This design was run with a modified .lib file in place of the original IHP SG13G2 PDK's. Gate delays, capacitances and power were changed (see the excerpt below), so these are not the results of the original IHP SG13G2. The PDK's .lef, .gds and wire RC files are unchanged.

## config.mk

```make
export PLATFORM = ihp-sg13g2
export DESIGN_NAME = demux_1_8_deser
export DESIGN_NICKNAME = d
export VERILOG_FILES = /design/src/rtl/demux_1_8_deser.sv
export SDC_FILE = /design/constraint.sdc
export NUM_CORES = 1
export LEC_CHECK = 0
export BUFFER_PORTS_ARGS = -buffer_cell sg13g2_buf_4
export CAP_MARGIN = 20
export CORE_MARGIN = 20
export CORE_UTILIZATION = 30
export CTS_CLUSTER_SIZE = 4
export DETAILED_ROUTE_END_ITERATION = 10
export GPL_TIMING_DRIVEN = 0
export LIB_FILES = /design/modified/sg13g2_stdcell_typ_1p20V_25C.lib
export PLACE_DENSITY_LB_ADDON = 0.2
export SLEW_MARGIN = 25
export SYNTH_ARGS = -nofsm -noshare
export SYNTH_HDL_FRONTEND = slang
export SYNTH_SLANG_ARGS = --single-unit
```

## constraint.sdc

```tcl
create_clock -name clk -period 3.4 [get_ports clk]
set_input_delay 0.34 -clock clk [delete_from_list [all_inputs] [get_ports clk]]
set_output_delay 0.34 -clock clk [all_outputs]
set_load 0.005 [all_outputs]
```

## src/rtl/demux_1_8_deser.sv

```systemverilog
// -----------------------------------------------------------------------------
// demux_1_8_deser
//
// Sequential 1-to-WIDTH demultiplexer / deserializer. One serial bit is
// accepted per cycle (in_valid & in_ready) and steered into a lane of the
// output word. The lane comes either from an internal auto-incrementing
// pointer (mode=0) or from the select input (mode=1). A per-lane written-mask
// tracks completion; once every lane has been written, the word is presented
// on data_out with out_valid until the consumer takes it (out_ready).
//
// Ports:
//   clk        in   rising-edge clock
//   rst_n      in   synchronous active-low reset
//   data_in    in   serial data bit
//   in_valid   in   data_in is valid this cycle
//   in_ready   out  block accepts data_in this cycle
//   mode       in   0 = auto lane pointer, 1 = explicit lane from select
//   select     in   [SEL_W] target lane in explicit mode
//   data_out   out  [WIDTH] assembled word, lane k = bit k
//   out_valid  out  data_out holds a complete word
//   out_ready  in   consumer takes the word
//   lane_ptr   out  [SEL_W] next auto lane
//   overrun    out  sticky: a bit was offered while in_ready was low
// -----------------------------------------------------------------------------
module demux_1_8_deser #(
    parameter int WIDTH = 8,
    parameter int SEL_W = 3    // must equal $clog2(WIDTH)
) (
    input  logic             clk,
    input  logic             rst_n,
    input  logic             data_in,
    input  logic             in_valid,
    output logic             in_ready,
    input  logic             mode,
    input  logic [SEL_W-1:0] select,
    output logic [WIDTH-1:0] data_out,
    output logic             out_valid,
    input  logic             out_ready,
    output logic [SEL_W-1:0] lane_ptr,
    output logic             overrun
);

    typedef enum logic [0:0] {
        S_COLLECT = 1'b0,
        S_HOLD    = 1'b1
    } state_t;

    state_t           r_state,     w_state_next;
    logic [WIDTH-1:0] r_data,      w_data_next;
    logic [WIDTH-1:0] r_mask,      w_mask_next;
    logic [SEL_W-1:0] r_ptr,       w_ptr_next;
    logic             r_out_valid, w_out_valid_next;
    logic             r_overrun,   w_overrun_next;
    logic             r_mode;

    logic             w_in_ready;
    logic             w_accept;
    logic             w_mode_chg;
    logic [WIDTH-1:0] w_base_mask;
    logic [SEL_W-1:0] w_base_ptr;
    logic [SEL_W-1:0] w_ptr_inc;
    logic [SEL_W-1:0] w_lane;
    logic [WIDTH-1:0] w_lane_hit;
    logic [WIDTH-1:0] w_mask_upd;
    logic [WIDTH-1:0] w_data_upd;
    logic             w_full;

    // In HOLD the block can take a new bit only when the held word is being
    // consumed in the same cycle; that bit then starts the next word.
    assign w_in_ready = (r_state == S_COLLECT) ? 1'b1 : out_ready;
    assign w_accept   = in_valid & w_in_ready;

    // A mode change while collecting throws away the partial word. Folding
    // that into "base" mask/pointer lets the same-cycle bit be treated as the
    // first bit of a fresh word under the new mode. In HOLD the mask and
    // pointer are already zero, so no special case is needed there.
    assign w_mode_chg  = (r_state == S_COLLECT) && (mode != r_mode);
    assign w_base_mask = w_mode_chg ? '0 : r_mask;
    assign w_base_ptr  = w_mode_chg ? '0 : r_ptr;
    assign w_ptr_inc   = (w_base_ptr == SEL_W'(WIDTH - 1)) ? '0 : (w_base_ptr + SEL_W'(1));
    assign w_lane      = mode ? select : w_base_ptr;

    genvar gi;
    generate
        for (gi = 0; gi < WIDTH; gi++) begin : g_lane
            assign w_lane_hit[gi] = w_accept && (w_lane == SEL_W'(gi));
            assign w_mask_upd[gi] = w_base_mask[gi] | w_lane_hit[gi];
            assign w_data_upd[gi] = w_lane_hit[gi] ? data_in : r_data[gi];
        end
    endgenerate

    assign w_full = &w_mask_upd;

    always_comb begin
        w_state_next     = r_state;
        w_out_valid_next = r_out_valid;
        w_mask_next      = w_base_mask;
        w_ptr_next       = w_base_ptr;
        w_data_next      = w_data_upd;
        w_overrun_next   = r_overrun | (in_valid & ~w_in_ready);

        if (w_accept) begin
            w_mask_next = w_mask_upd;
            w_ptr_next  = mode ? w_base_ptr : w_ptr_inc;
            if (w_full) begin
                w_state_next     = S_HOLD;
                w_out_valid_next = 1'b1;
                w_mask_next      = '0;
                w_ptr_next       = '0;
            end else if (r_state == S_HOLD) begin
                // Accept in HOLD implies out_ready: held word is consumed.
                w_state_next     = S_COLLECT;
                w_out_valid_next = 1'b0;
            end
        end else if ((r_state == S_HOLD) && out_ready) begin
            w_state_next     = S_COLLECT;
            w_out_valid_next = 1'b0;
        end
    end

    always_ff @(posedge clk) begin
        if (!rst_n) begin
            r_state     <= S_COLLECT;
            r_data      <= '0;
            r_mask      <= '0;
            r_ptr       <= '0;
            r_out_valid <= 1'b0;
            r_overrun   <= 1'b0;
            r_mode      <= 1'b0;
        end else begin
            r_state     <= w_state_next;
            r_data      <= w_data_next;
            r_mask      <= w_mask_next;
            r_ptr       <= w_ptr_next;
            r_out_valid <= w_out_valid_next;
            r_overrun   <= w_overrun_next;
            r_mode      <= mode;
        end
    end

    assign in_ready  = w_in_ready;
    assign data_out  = r_data;
    assign out_valid = r_out_valid;
    assign lane_ptr  = r_ptr;
    assign overrun   = r_overrun;

endmodule

```

## ihp-sg13g2_excerpts/config.mk

```make
# Excerpt of ihp-sg13g2/config.mk
# The design's config.mk overrides what is set with ?=.
export DONT_USE_CELLS += \
sg13g2_lgcp_1 \
sg13g2_sighold \
sg13g2_slgcp_1 \
sg13g2_dfrbp_2
export IO_PLACER_V ?= Metal2
export IO_PLACER_H ?= Metal3
export MIN_ROUTING_LAYER    ?= Metal2
export MAX_ROUTING_LAYER    ?= Metal5
```

## ihp-sg13g2_excerpts/tech.lef

```lef
# Excerpt of ihp-sg13g2/lef/sg13g2_tech.lef
LAYER Metal2
  TYPE ROUTING ;
  DIRECTION VERTICAL ;
  PITCH 0.48 ;
  WIDTH 0.20 ;
END Metal2
LAYER Metal3
  TYPE ROUTING ;
  DIRECTION HORIZONTAL ;
  PITCH 0.42 ;
  WIDTH 0.20 ;
END Metal3
LAYER Metal4
  TYPE ROUTING ;
  DIRECTION VERTICAL ;
  PITCH 0.48 ;
  WIDTH 0.20 ;
END Metal4
LAYER Metal5
  TYPE ROUTING ;
  DIRECTION HORIZONTAL ;
  PITCH 0.42 ;
  WIDTH 0.20 ;
END Metal5
# Excerpt of ihp-sg13g2/lef/sg13g2_stdcell.lef
SITE CoreSite
  CLASS CORE ;
  SIZE 0.48 BY 3.78 ;
END CoreSite
```

## ihp-sg13g2_excerpts/setRC.tcl

```tcl
# Excerpt of ihp-sg13g2/setRC.tcl
# Resistance in kohm and capacitance in pF, per um of wire. Final timing uses extracted values instead.
set_layer_rc -layer Metal2 -resistance 2.53519E-03 -capacitance 1.69121E-04
set_layer_rc -layer Metal3 -resistance 1.54329E-03 -capacitance 1.82832E-04
set_layer_rc -layer Metal4 -resistance 6.31424E-04 -capacitance 1.66454E-04
set_layer_rc -layer Metal5 -resistance 6.84051E-04 -capacitance 8.57431E-05
set_wire_rc -signal -resistance 2.07259E-03 -capacitance 1.73072E-04
set_wire_rc -clock -resistance 2.48603E-03 -capacitance 1.44812E-04
```

## ihp-sg13g2_excerpts/modified/cells.lib

```liberty
/* Modified .lib (not the original IHP SG13G2 values) */
/* Excerpt of the modified library that the flow read. Cells: for some kinds of gate, the type with
   the most total area after synthesis (run 1). It also covers part of the worst setup path after
   layout (run 1). Delay tables are given for some arcs of that path, cut to the rows and columns
   near its slews and loads. Of an arc's conditions, only those that set its delay on the path are
   kept. The other tables are samples, cut to their first index points. Everything else is left out.
   */
/* /design/modified/sg13g2_stdcell_typ_1p20V_25C.lib (modified) */
library (sg13g2_stdcell_typ_1p20V_25C) {
  delay_model : table_lookup;
  capacitive_load_unit (1,pf);
  leakage_power_unit : "1pW";
  time_unit : "1ns";
  voltage_unit : "1V";
  input_threshold_pct_fall : 50;
  input_threshold_pct_rise : 50;
  nom_voltage : 1.2;
  output_threshold_pct_fall : 50;
  output_threshold_pct_rise : 50;
  slew_lower_threshold_pct_fall : 20;
  slew_lower_threshold_pct_rise : 20;
  slew_upper_threshold_pct_fall : 80;
  slew_upper_threshold_pct_rise : 80;
  power_lut_template (POWER_7x7ds1) {
    variable_1 : input_transition_time;
    variable_2 : total_output_net_capacitance;
  }
  lu_table_template (TIMING_DELAY_7x7ds1) {
    variable_1 : input_net_transition;
    variable_2 : total_output_net_capacitance;
  }
  power_lut_template (passive_POWER_7x1ds1) {
    variable_1 : input_transition_time;
  }
  cell (sg13g2_a21oi_1) {
    area : 9.072;
    cell_leakage_power : 61.8176;
    pin (Y) {
      direction : "output";
      function : "!((A1*A2)+B1)";
      internal_power () {
        related_pin : "B1";
        rise_power (POWER_7x7ds1) {
          index_1 ("0.0186, 0.0966");
          index_2 ("0.001, 0.0234, 0.039");
          values ( \
            "0.00176382, 0.00211574, 0.00208328", \
            "0.00171707, 0.00192001, 0.00195778" \
          );
        }
      }
    }
    pin (A1) {
      direction : "input";
      capacitance : 0.00328517;
    }
    pin (A2) {
      direction : "input";
      capacitance : 0.00332394;
    }
    pin (B1) {
      direction : "input";
      capacitance : 0.00313734;
    }
  }
  cell (sg13g2_a221oi_1) {
    area : 14.5152;
    pin (Y) {
      direction : "output";
      function : "!((A1*A2)+(B1*B2)+C1)";
      timing () {
        related_pin : "B1";
        timing_sense : negative_unate;
        timing_type : combinational;
        when : "(A1 * !A2 * B2 * !C1)";
        cell_fall (TIMING_DELAY_7x7ds1) {
          index_1 ("0.0966, 0.174");
          index_2 ("0.001, 0.0234");
          values ( \
            "0.119715, 0.283444", \
            "0.15083, 0.341341" \
          );
        }
      }
    }
    pin (A1) {
      direction : "input";
      capacitance : 0.00323354;
    }
    pin (A2) {
      direction : "input";
      capacitance : 0.00327269;
    }
    pin (B1) {
      direction : "input";
      capacitance : 0.00318774;
    }
    pin (B2) {
      direction : "input";
      capacitance : 0.00329244;
    }
    pin (C1) {
      direction : "input";
      capacitance : 0.00311293;
    }
  }
  cell (sg13g2_and2_1) {
    area : 9.072;
    cell_leakage_power : 101.831;
    pin (X) {
      direction : "output";
      function : "(A*B)";
    }
    pin (A) {
      direction : "input";
      capacitance : 0.00266969;
    }
    pin (B) {
      direction : "input";
      capacitance : 0.00266293;
    }
  }
  cell (sg13g2_and4_1) {
    area : 14.5152;
    pin (X) {
      direction : "output";
      function : "(A*B*C*D)";
      timing () {
        related_pin : "B";
        timing_sense : positive_unate;
        timing_type : combinational;
        cell_rise (TIMING_DELAY_7x7ds1) {
          index_1 ("0.3294, 0.6408");
          index_2 ("0.001, 0.0234");
          values ( \
            "0.319118, 0.448347", \
            "0.398122, 0.536109" \
          );
        }
      }
    }
    pin (A) {
      direction : "input";
      capacitance : 0.00248826;
    }
    pin (B) {
      direction : "input";
      capacitance : 0.00262058;
    }
    pin (C) {
      direction : "input";
      capacitance : 0.00261575;
    }
    pin (D) {
      direction : "input";
      capacitance : 0.00262411;
    }
  }
  cell (sg13g2_buf_4) {
    area : 14.5152;
    cell_leakage_power : 236.148;
    pin (X) {
      direction : "output";
      function : "A";
    }
    pin (A) {
      direction : "input";
      capacitance : 0.00370215;
    }
  }
  cell (sg13g2_buf_8) {
    area : 23.5872;
    pin (X) {
      direction : "output";
      function : "A";
      timing () {
        related_pin : "A";
        timing_sense : positive_unate;
        timing_type : combinational;
        cell_rise (TIMING_DELAY_7x7ds1) {
          index_1 ("0.0186, 0.0966, 0.174");
          index_2 ("0.001, 0.1872");
          values ( \
            "0.0782186, 0.180195", \
            "0.13115, 0.234773", \
            "0.165586, 0.271958" \
          );
        }
      }
    }
    pin (A) {
      direction : "input";
      capacitance : 0.00856578;
    }
  }
  cell (sg13g2_dfrbpq_1) {
    area : 48.9888;
    cell_leakage_power : 219.522;
    pin (Q) {
      direction : "output";
      function : "IQ";
      timing () {
        related_pin : "CLK";
        timing_sense : non_unate;
        timing_type : rising_edge;
        cell_fall (TIMING_DELAY_7x7ds1) {
          index_1 ("0.0186, 0.0966, 0.174");
          index_2 ("0.001, 0.0234");
          values ( \
            "0.194399, 0.263489", \
            "0.241786, 0.311035", \
            "0.273643, 0.342855" \
          );
        }
      }
    }
    pin (CLK) {
      direction : "input";
      capacitance : 0.00210496;
      internal_power () {
        rise_power (passive_POWER_7x1ds1) {
          index_1 ("0.0186, 0.0966, 0.174");
          values ( \
            "0.0125934, 0.012153, 0.0121831" \
          );
        }
      }
    }
    pin (D) {
      direction : "input";
      capacitance : 0.00107891;
    }
    pin (RESET_B) {
      direction : "input";
      capacitance : 0.00386586;
    }
    ff (IQ,IQN) {
      clear : "RESET_B'";
      clocked_on : "CLK";
      next_state : "D";
    }
  }
  cell (sg13g2_inv_1) {
    area : 5.4432;
    cell_leakage_power : 44.7323;
    pin (Y) {
      direction : "output";
      function : "!(A)";
      timing () {
        related_pin : "A";
        timing_sense : negative_unate;
        timing_type : combinational;
        cell_rise (TIMING_DELAY_7x7ds1) {
          index_1 ("0.0186, 0.0966, 0.174");
          index_2 ("0.001, 0.0234, 0.039");
          values ( \
            "0.0250889, 0.103574, 0.156327", \
            "0.0485967, 0.155402, 0.210257", \
            "0.0603403, 0.196457, 0.257709" \
          );
        }
      }
    }
    pin (A) {
      direction : "input";
      capacitance : 0.0031542;
    }
  }
  cell (sg13g2_mux2_1) {
    area : 18.144;
    cell_leakage_power : 201.998;
    pin (X) {
      direction : "output";
      function : "(!S*A0)+(S*A1)";
      timing () {
        related_pin : "A0";
        timing_sense : positive_unate;
        timing_type : combinational;
        cell_rise (TIMING_DELAY_7x7ds1) {
          index_1 ("0.0186, 0.0966");
          index_2 ("0.001, 0.0234, 0.039");
          values ( \
            "0.101869, 0.192928, 0.250164", \
            "0.147661, 0.239148, 0.296509" \
          );
        }
      }
    }
    pin (A0) {
      direction : "input";
      capacitance : 0.00261372;
    }
    pin (A1) {
      direction : "input";
      capacitance : 0.00271153;
    }
    pin (S) {
      direction : "input";
      capacitance : 0.00474729;
    }
  }
  cell (sg13g2_nand2_1) {
    area : 7.2576;
    cell_leakage_power : 47.9349;
    pin (Y) {
      direction : "output";
      function : "!(A*B)";
      internal_power () {
        related_pin : "B";
        rise_power (POWER_7x7ds1) {
          index_1 ("0.0186, 0.0966, 0.174");
          index_2 ("0.001, 0.0234");
          values ( \
            "0.00153452, 0.00165058", \
            "0.00141451, 0.0015435", \
            "0.00150603, 0.00149498" \
          );
        }
      }
    }
    pin (A) {
      direction : "input";
      capacitance : 0.0031168;
    }
    pin (B) {
      direction : "input";
      capacitance : 0.00321637;
    }
  }
  cell (sg13g2_nand2b_2) {
    area : 14.5152;
    pin (Y) {
      direction : "output";
      function : "!(!A_N*B)";
      timing () {
        related_pin : "A_N";
        timing_sense : positive_unate;
        timing_type : combinational;
        cell_fall (TIMING_DELAY_7x7ds1) {
          index_1 ("0.0186, 0.0966, 0.174");
          index_2 ("0.001, 0.0468, 0.078");
          values ( \
            "0.136426, 0.304937, 0.413058", \
            "0.198267, 0.367142, 0.475402", \
            "0.240633, 0.411587, 0.519886" \
          );
        }
      }
    }
    pin (A_N) {
      direction : "input";
      capacitance : 0.00237565;
    }
    pin (B) {
      direction : "input";
      capacitance : 0.00606491;
    }
  }
  cell (sg13g2_nor2b_1) {
    area : 9.072;
    cell_leakage_power : 76.8522;
    pin (Y) {
      direction : "output";
      function : "!(A+!B_N)";
    }
    pin (A) {
      direction : "input";
      capacitance : 0.00289425;
    }
    pin (B_N) {
      direction : "input";
      capacitance : 0.00224327;
    }
  }
  cell (sg13g2_nor4_2) {
    area : 21.7728;
    pin (Y) {
      direction : "output";
      function : "!(A+B+C+D)";
      timing () {
        related_pin : "A";
        timing_sense : negative_unate;
        timing_type : combinational;
        cell_rise (TIMING_DELAY_7x7ds1) {
          index_1 ("0.174, 0.3294, 0.6408");
          index_2 ("0.001, 0.0468");
          values ( \
            "0.183977, 0.517985", \
            "0.211124, 0.559169", \
            "0.242683, 0.628381" \
          );
        }
      }
    }
    pin (A) {
      direction : "input";
      capacitance : 0.00570129;
    }
    pin (B) {
      direction : "input";
      capacitance : 0.00565999;
    }
    pin (C) {
      direction : "input";
      capacitance : 0.00561534;
    }
    pin (D) {
      direction : "input";
      capacitance : 0.00547863;
    }
  }
  cell (sg13g2_o21ai_1) {
    area : 9.072;
    cell_leakage_power : 54.4552;
    pin (Y) {
      direction : "output";
      function : "!((A1+A2)*B1)";
      timing () {
        related_pin : "A1";
        timing_sense : negative_unate;
        timing_type : combinational;
        cell_rise (TIMING_DELAY_7x7ds1) {
          index_1 ("0.0186, 0.0966, 0.174");
          index_2 ("0.001, 0.0234");
          values ( \
            "0.106278, 0.355567", \
            "0.151604, 0.407091", \
            "0.181076, 0.451186" \
          );
        }
      }
    }
    pin (A1) {
      direction : "input";
      capacitance : 0.00343898;
    }
    pin (A2) {
      direction : "input";
      capacitance : 0.00340741;
    }
    pin (B1) {
      direction : "input";
      capacitance : 0.00327382;
    }
  }
  cell (sg13g2_tiehi) {
    area : 7.2576;
    cell_leakage_power : 52.2595;
    pin (L_HI) {
      direction : "output";
      function : "1";
    }
  }
  cell (sg13g2_xor2_1) {
    area : 14.5152;
    cell_leakage_power : 121.979;
    pin (X) {
      direction : "output";
      function : "(A^B)";
      timing () {
        related_pin : "A";
        timing_sense : non_unate;
        timing_type : combinational;
        cell_rise (TIMING_DELAY_7x7ds1) {
          index_1 ("0.0186, 0.0966, 0.174");
          index_2 ("0.001, 0.0234, 0.039");
          values ( \
            "0.096311, 0.312694, 0.460894", \
            "0.143237, 0.366978, 0.51566", \
            "0.171954, 0.412673, 0.5626" \
          );
        }
      }
    }
    pin (A) {
      direction : "input";
      capacitance : 0.00620489;
    }
    pin (B) {
      direction : "input";
      capacitance : 0.00554646;
    }
  }
}
```

Results with the modified .lib:
== After elaboration in Yosys (flattened, before gate mapping) ==
Cells that the tools add are included.
Operators by class
  add/subtract/negate cells: 1
  multiply operators: 0
  div/mod/pow operators: 0
  order comparisons: 0
  equal/unequal tests: 10
  shift-type cells: 0
  multiplexer cells: 16
  bitwise operators: 13
  reductions and logical operators: 14
Operator list (number)
  $mux 8: 3
  $mux 3: 6
  $eq 3x3->1 const B: 5
  $logic_and 1x1->1: 10
  $or 1x1->1: 9
  $reduce_and 8->1: 1
  $mux 1: 7
  $eq 3x2->1 const B: 2
  $add 3x1->3 const B: 1
  $eq 3x1->1 const B: 1
  $logic_not 3->1: 1
  $ne 3x2->1 const B: 1
  $and 1x1->1: 2
  $not 1->1: 2
  $reduce_and 2->1: 1
  $reduce_bool 2->1: 1
  $ne 1x1->1: 1
Word-level totals
  register bits: 23
  latch bits: 0
  memory bits (writable): 0
  memory bits (read-only): 0
  bits of input ports: 9
  output and inout port bits: 14
  word-level logic and storage cells: 68
  memories: 0

== Logic depth before layout (Yosys ltp) ==
Gate-level depths: netlist (run 1).
  depth in word-level cells: 10
  mapped depth: 10
  mapped depth without buffers: 8

== Worst setup path before layout (run 1) ==
Ideal clock, no wire load.
  kind: in2reg
  start point: input mode
  end point: register r_mask[5]
  setup time: 173 ps
  arrival: 2065 ps
  data required time: 3227 ps
  slack: 1163 ps
  stages: 9
  path buffers: 2
  cells stage by stage: buf_4 nor2b_1 a22oi_1 and4_1 a221oi_1 nor4_2 a21o_2 buf_8 a21oi_2
Between the ends
  cells in the longest elaborated chain, start to end: 10
  elaborated cells on any way between the ends: 32
  classes of those cells: eq/ne (8); mux (5); bitwise (8); reduce/logical (11)
Ends and longest elaborated chain
  from (decl): RTL line 34  | input logic mode,
  $ne 1x1->1: RTL line 77  | assign w_mode_chg = (r_state == S_COLLECT) && (mode != r_mode);
  $logic_and 1x1->1: RTL line 77
  $mux 3: RTL line 79  | assign w_base_ptr = w_mode_chg ? '0 : r_ptr;
  $mux 3: RTL line 81  | assign w_lane = mode ? select : w_base_ptr;
  $eq 3x1->1 (tied with other cells): RTL line 86  | assign w_lane_hit[gi] = w_accept && (w_lane == SEL_W'(gi));
  $logic_and 1x1->1: RTL line 86
  $or 1x1->1: RTL line 87  | assign w_mask_upd[gi] = w_base_mask[gi] | w_lane_hit[gi];
  $reduce_and 8->1: RTL line 92  | assign w_full = &w_mask_upd;
  $mux 8: RTL line 105  | if (w_full) begin
  $mux 8 (*): RTL line 102  | if (w_accept) begin
  to (signal assigned): RTL line 133  | r_mask <= w_mask_next;
  to (decl): RTL line 50  | logic [WIDTH-1:0] r_mask, w_mask_next;
Mark *: on every way between the ends. The rest lies on a longest branch, timed or not.
A chain may end at the register's enable or synchronous reset.

== Final worst setup path (run 1) ==
  start point: register r_state
  end point: register r_mask[6]
Between the ends
  cells in the longest elaborated chain, start to end: 10
  elaborated cells on any way between the ends: 34
  classes of those cells: eq/ne (7); mux (6); bitwise (10); reduce/logical (11)
Ends and longest elaborated chain
  from (decl): RTL line 48  | state_t r_state, w_state_next;
  from (signal assigned): RTL line 131  | r_state <= w_state_next;
  $not 1->1: RTL line 77
  $logic_and 1x1->1: RTL line 77
  $mux 3: RTL line 79
  $mux 3: RTL line 81
  $eq 3x1->1 (tied with other cells): RTL line 86
  $logic_and 1x1->1: RTL line 86
  $or 1x1->1: RTL line 87
  $reduce_and 8->1: RTL line 92
  $mux 8: RTL line 105
  $mux 8 (*): RTL line 102
Marked as above.

== The excerpt's cells in the synthesized netlist (run 1) ==
Cells by type
  dfrbpq_1: number 23, area 1126.7 sq um
  nand2_1: number 21, area 152.4 sq um
  a21oi_1: number 12, area 108.9 sq um
  mux2_1: number 6, area 108.9 sq um
  and2_1: number 9, area 81.6 sq um
  nor2b_1: number 5, area 45.4 sq um
  buf_4: number 3, area 43.5 sq um
  xor2_1: number 3, area 43.5 sq um
  a221oi_1: number 2, area 29.0 sq um
  nand2b_2: number 2, area 29.0 sq um
  buf_8: number 1, area 23.6 sq um
  inv_1: number 4, area 21.8 sq um
  nor4_2: number 1, area 21.8 sq um
  and4_1: number 1, area 14.5 sq um
  o21ai_1: number 1, area 9.1 sq um
  tiehi: number 1, area 7.3 sq um
  types not in the excerpt (13): number 41, area 458.9 sq um
  total: number 136, area 2325.9 sq um

== Cell delays on the worst setup path of the routed design (run 1) ==
Loads are pin plus wire capacitance. Wire resistance can move a delay away from a plain table lookup.
Launch
  kind: reg2reg
  launch clock arrival: 0.2813 ns
Arc by arc
  dfrbpq_1: arc CLK to Q, edge in and out rise to fall, input wire delay 0.0000 ns, input slew 0.0634 ns, fanout 5, output load 0.0213 pF, cell delay 0.2841 ns, output arrival 0.5654 ns
  nand2b_2: arc A_N to Y, edge in and out fall to fall, input wire delay 0.0001 ns, input slew 0.0919 ns, fanout 4, output load 0.0174 pF, cell delay 0.2551 ns, output arrival 0.8207 ns
  a22oi_1: arc B1 to Y, edge in and out fall to rise, input wire delay 0.0001 ns, input slew 0.1184 ns, fanout 6, output load 0.0314 pF, cell delay 0.4357 ns, output arrival 1.2565 ns
  and4_1: arc B to X, edge in and out rise to rise, input wire delay 0.0007 ns, input slew 0.4516 ns, fanout 4, output load 0.0188 pF, cell delay 0.4551 ns, output arrival 1.7122 ns
  a221oi_1: arc B1 to Y, edge in and out rise to fall, input wire delay 0.0002 ns, input slew 0.1558 ns, fanout 1, output load 0.0071 pF, cell delay 0.1934 ns, output arrival 1.9058 ns
  nor4_2: arc A to Y, edge in and out fall to rise, input wire delay 0.0000 ns, input slew 0.2224 ns, fanout 4, output load 0.0229 pF, cell delay 0.3539 ns, output arrival 2.2598 ns
  a21o_2: arc A2 to X, edge in and out rise to rise, input wire delay 0.0002 ns, input slew 0.3077 ns, fanout 1, output load 0.0091 pF, cell delay 0.3063 ns, output arrival 2.5663 ns
  buf_8: arc A to X, edge in and out rise to rise, input wire delay 0.0000 ns, input slew 0.0653 ns, fanout 3, output load 0.0194 pF, cell delay 0.1200 ns, output arrival 2.6864 ns
  buf_1: arc A to X, edge in and out rise to rise, input wire delay 0.0001 ns, input slew 0.0350 ns, fanout 8, output load 0.0706 pF, cell delay 0.3548 ns, output arrival 3.0413 ns
  a21oi_2: arc B1 to Y, edge in and out rise to fall, input wire delay 0.0005 ns, input slew 0.4071 ns, fanout 1, output load 0.0032 pF, cell delay 0.1150 ns, output arrival 3.1568 ns
At the end point
  arrival: 3.1568 ns
  data required time: 3.4975 ns
  slack: 0.3407 ns

Results with the modified .lib:
==> results.json, run 1 <==
{
  "status": "finished, final reports clean",
  "synth_cell_types": 29,
  "r2r_start": "r_state",
  "syn_inst": 136,
  "insertion_delay_ns": 0.28,
  "routed_via_density": 5.53,
  "fin_nets": 199,
  "layout-drive-gt1-share": 0.243,
  "ios": 23,
  "core_area_um2": 7300,
  "synth_top_area_share": 0.484,
  "die_h_um": 128,
  "fin_cells": 189,
  "ctsResizeCount": 0,
  "drv_cap": 0,
  "cp_cell_sequence": "nand2b_2 -> a22oi_1 -> and4_1 -> a221oi_1 -> nor4_2 -> a21o_2 -> buf_8 -> buf_1 -> a21oi_2",
  "period_needed_ns": 3.06,
  "first_iter_violations": 79,
  "maxSlewHeadroom": 0.820,
  "antenna_found_initial": 0,
  "drc": 0,
  "grt_max_degree": 9,
  "critPathKind": "reg -> reg",
  "drv_fanout": 0,
  "dr.pass1.iters": 4,
  "ys_top_cells_by_area": "dfrbpq_1 48%, nand2_1 6.6%, a21oi_1 4.7%",
  "cts_hold_buffers": 0,
  "worstMarginPinSlew_ns": 0.452,
  "place.port_buffers": 21,
  "cts_tree": "built",
  "nFillCells": 467,
  "track_usage": 0.0400,
  "synth_top_flop_cell": "dfrbpq_1",
  "setup_viol": 0,
  "dp.cells": 183,
  "grt_pass1_vias": 1150,
  "p_leak_uw": 0.248,
  "cts_buffers": 5,
  "gr-total-overflow": 0,
  "crit_path_end_kind": "flop",
  "cpPeakStageDelay_ns": 0.46,
  "cts.path.max_buffers": 2,
  "clock_sinks": 23,
  "wl_per_cell_um": 23.0,
  "fin_crit_sh": 0.900,
  "tap_cells": 0,
  "ys_ff_latch": 23,
  "cpMaxStageDelayCell": "and4_1",
  "htreeDepth": 2,
  "grt_pass1_wl_um": 7100,
  "dieWidth_um": 128,
  "syn-mean-instance-area_um2": 17.1,
  "hpwl_um": 3410,
  "power_density_nw_per_um2": 199,
  "fin_setup_tns_ns": 0,
  "drt_wl_total_um": 4340,
  "fmax_mhz": 327,
  "synth_common_cells": "23 x dfrbpq_1, 21 x nand2_1, 12 x a21oi_1",
  "die_area_um2": 16400,
  "yosysSeqAreaShare": 0.484,
  "hp-class": "in -> reg",
  "start_util": 0.318,
  "hold_path_end": "data_out[5]",
  "diodes": 0,
  "root_buffer": "buf_4",
  "yosys_warnings": 1,
  "cp.arrival_ns": 3.16,
  "antenna_left": 0,
  "clkTransAtPathRegs_ns": 0.06,
  "fp-row-count": 22,
  "critPathMaxFanout": 8,
  "irDropWorstVdd_v": 0.000921,
  "gp_congestion": 0.476,
  "worstHoldStart": "rst_n",
  "synth.most_common_cell": "dfrbpq_1",
  "area_growth_pct": 24.6,
  "worstPathRequired_ns": 3.50,
  "ff2ff_path_depth": 9,
  "hold_viol_final": 0,
  "synth.largest_area_cell": "dfrbpq_1",
  "skew_ns": 0.00902,
  "slew_violations": 0,
  "cp-start-kind": "flop",
  "regToRegSetupSlack_ns": 0.34,
  "num_vias": 1046,
  "r2r-end": "r_mask[6]",
  "holdPathStages": 2,
  "rsz0062_at_grt": "false",
  "postCtsSetupBuffers": 0,
  "synth_area_um2": 2330
}
==> critical path, delay by kind of cell (launching register included) <==
family / cells / cell delay (ns)
and+or+nand+nor: 3 / 1.07
buffers and inverters: 2 / 0.47
AOI/OAI and AO/OA: 4 / 1.05
DFF: 1 / 0.28
==> worst max-delay path by stage <==
stage,end,start,slack [ns],cells after the start
2_1_floorplan,r_mask[5],mode,1.16,9
3_3_place_gp,r_mask[5],r_state,0.85,8
3_5_place_dp,r_mask[6],mode,0.17,10
4_1_cts,r_mask[6],r_state,0.33,9
5_1_grt,r_mask[6],r_state,0.10,9
6_report,r_mask[6],r_state,0.34,9
==> stage by stage <==
| step | instance area, um2 | total power [uW] | utilization | setup slack [ns] | hold slack, ns |
|---|---|---|---|---|---|
| after global routing | 2900 | 595 | 0.397 | 0.101 | 0.287 |
| after floorplan | 2490 | 459 | - | 1.16 | 0.364 |
| after global placement | 2790 | 475 | 0.382 | 0.854 | 0.379 |
| final | 2900 | 576 | 0.397 | 0.341 | 0.306 |
| after detailed placement | 2820 | 477 | 0.386 | 0.165 | 0.392 |
| after CTS | 2900 | 581 | 0.397 | 0.332 | 0.295 |
==> flip-flops by register name, summed over array words and instances, names as in the netlist <==
signal and count:
overrun 1, data_out 8, lane_ptr 3, out_valid 1, r_state 1, r_mode 1, r_mask 8
==> per-layer routing <==
layer	track usage	part of all wire	wire length, um	vias up
Metal5	0	0	0	-
Metal4	0	0.013	55	0
Metal3	0.0633	0.45	1950	8
Metal2	0.101	0.54	2340	462
Metal1	-	-	-	576
==> where the power goes <==
part           internal [uW]  total, uW  switching [uW]
clock network           51.5        106            54.8
logic                   17.7       44.3            26.6
registers                422        425            2.94
total                    492        576            84.3
==> placed cells by master, fill, tap and decap left out, drive strengths merged <==
cell	instances
mux2	6
a21oi	18
nor4	1
tiehi	23
buf	35
nand3	8
nand2b	4
and2	9
and4	2
a221oi	2
nand4	2
nor3	2
nor2	9
xor2	3
dlygate4sd2	1
inv	4
o21ai	1
a21o	2
nand2	21
a22oi	5
dfrbpq	23
and3	3
nor2b	5
==> logic make-up (layout without fill, tap and decap cells) <==
group / count (synthesis) / count (layout) / synth area share
AO/OA/AOI/OAI: 28 / 28 / 0.136
XOR/XNOR: 3 / 3 / 0.0187
buffers and inverters: 9 / 40 / 0.0445
flip-flops: 23 / 23 / 0.484
multiplexers: 6 / 6 / 0.0468
other: 1 / 23 / 0.00312
AND/OR/NAND/NOR: 66 / 66 / 0.267
==> area by class of cell <==
| class | instances | area [um2] | area share |
|---|---|---|---|
| sequential | 23 | 1130 | 0.389 |
| inverter | 4 | 21.8 | 0.00751 |
| clock buffer | 6 | 79.8 | 0.0275 |
| timing repair buffer | 25 | 334 | 0.115 |
| buffer | 5 | 81.6 | 0.0282 |
| multi-input combinational | 103 | 1090 | 0.375 |
| tie | 23 | 167 | 0.0576 |
(Power assumes the default switching activity.)
==> inputs of run 2 (changes only) <==
Settings changed: CORE_ASPECT_RATIO from default to 1.2, CORE_UTILIZATION 30 to 49.
Results with the modified .lib:
==> run 2 against run 1 <==
First-iteration DRC count shrank 11%. Setup slack better by 0.049 ns. Global-route usage is 1.3 points higher. Total power fell by 0.27%. Critical path depth unchanged. Non-clock buffer count unchanged. Via count about the same. Critical endpoint is now r_mask[4]. Largest cell class unchanged. Largest power group unchanged.
==> results.json, run 2 (synthesized netlist as in run 1, its figures left out) <==
{
  "final_common_cell": "buf_4",
  "setup_viol": 0,
  "start_util": 0.519,
  "r2r_start": "r_state",
  "dr.pass1.iters": 4,
  "drv_fanout": 0,
  "combPwrFrac": 0.078,
  "nFillCells": 223,
  "wl_per_cell_um": 22.1,
  "dr_wl_metal4_um": 65,
  "core_area_um2": 4480,
  "ios": 23,
  "dieWidth_um": 103,
  "clkTransAtPathRegs_ns": 0.06,
  "hpwl_um": 3350,
  "cts_tree": "built",
  "num_vias": 1045,
  "crit_path_end_kind": "flop",
  "p_clk_frac": 0.182,
  "first_iter_violations": 70,
  "gr-total-overflow": 0,
  "drc": 0,
  "clock_sinks": 23,
  "setup_ws_ns": 0.389,
  "tap_cells": 0,
  "cts_hold_buffers": 0,
  "period_needed_ns": 3.01,
  "maxSlewHeadroom": 0.824,
  "worstHoldStart": "rst_n",
  "skew_ns": 0.0125,
  "grt_max_degree": 9,
  "cp.arrival_ns": 3.09,
  "die_h_um": 115,
  "critPathLaunch": "r_state",
  "fin_crit_sh": 0.885,
  "slew_violations": 0,
  "drv_cap": 0,
  "place.port_buffers": 21,
  "drt_wl_total_um": 4180,
  "die_area_um2": 11900,
  "area_growth_pct": 24.6,
  "layout-drive-gt1-share": 0.243,
  "worstMarginPinSlew_ns": 0.441,
  "cp-start-kind": "flop",
  "routedLengthmetal2_um": 2420,
  "final_cell_mix": "29 x buf_4, 23 x dfrbpq_1, 23 x tiehi",
  "fin_setup_tns_ns": 0,
  "diodes": 0,
  "fp-row-count": 19,
  "antenna_found_initial": 0,
  "grt_pass1_wl_um": 6870,
  "cts.path.max_buffers": 2,
  "netSwitchingFraction": 0.144,
  "fmax_mhz": 332,
  "hold_viol_final": 0,
  "p_int_uw": 492,
  "irDropWorstVdd_v": 0.00210,
  "fin_nets": 199,
  "root_buffer": "buf_4",
  "ctsResizeCount": 0,
  "seqPwrFrac": 0.741,
  "critPathKind": "reg -> reg",
  "htreeDepth": 2,
  "worstPathRequired_ns": 3.48,
  "hp-class": "in -> reg",
  "p_leak_uw": 0.0925,
  "multiInputGateArea_um2": 1090,
  "cts_buffers": 5,
  "postCtsSetupBuffers": 0,
  "track_usage": 0.0526,
  "gp_congestion": 0.474,
  "power_density_nw_per_um2": 198,
  "p_sw_uw": 82.8,
  "status": "finished, final reports clean",
  "insertion_delay_ns": 0.28,
  "dp_slack_ns": 0.208,
  "top_layer_used": "Metal4",
  "antenna_left": 0,
  "critPathMaxFanout": 8,
  "routed_via_density": 5.53,
  "routed-wl-metal3_um": 1700,
  "regArea_um2": 1130,
  "hold_ws_ns": 0.310,
  "rsz0062_at_grt": "false",
  "grt_pass1_vias": 1074
}
==> run 2: layout make-up <==
type,instances,share of cell area
buffer,5,0.0282
clock buffer,6,0.0275
inverter,4,0.00751
multi-input combinational,103,0.375
sequential,23,0.389
tie,23,0.0576
timing repair buffer,25,0.115
==> run 2: worst max-delay path, stage by stage (launching register included) <==
cell and delay, ns:
dfrbpq_1 0.27, nand2b_2 0.25, a22oi_1 0.43, and4_1 0.45
a221oi_1 0.19, nor4_2 0.34, a21o_2 0.30, buf_8 0.12
buf_1 0.35, a21oi_2 0.12
==> run 2: path summary, 6_finish.rpt <==
kind | endpoint | slack, ns | cells past startpoint
setup / recovery | r_mask[4] | 0.39 | 9
hold / removal | r_mode | 0.31 | 3
setup reg to reg | r_mask[4] | 0.39 | 9
hold reg to reg | overrun | 0.40 | 2
==> run 2: stage by stage <==
step | total power (uW) | utilization | std cells | instance area [um2]
6_report | 574 | 0.647 | 189 | 2900
5_1_grt | 590 | 0.647 | 189 | 2900
4_1_cts | 577 | 0.647 | 189 | 2900
3_5_place_dp | 477 | 0.629 | 183 | 2820
3_3_place_gp | 474 | 0.623 | 179 | 2790
2_1_floorplan | 459 | - | 158 | 2490
==> run 2: power by group through the flow <==
stage          Clock (uW)  Sequential (uW)  Combinational [uW]
2_1_floorplan           0              432                27.1
3_3_place_gp            0              432                41.4
3_5_place_dp            0              433                43.9
4_1_cts               108              425                44.1
5_1_grt               115              425                49.4
6_report              104              425                44.7
==> run 2: per-layer routing <==
metal   GRT usage  vias to the layer above
Metal2      0.143                      458
Metal5          0                        -
Metal4          0                        0
Metal3     0.0757                       14
Metal1          -                      573
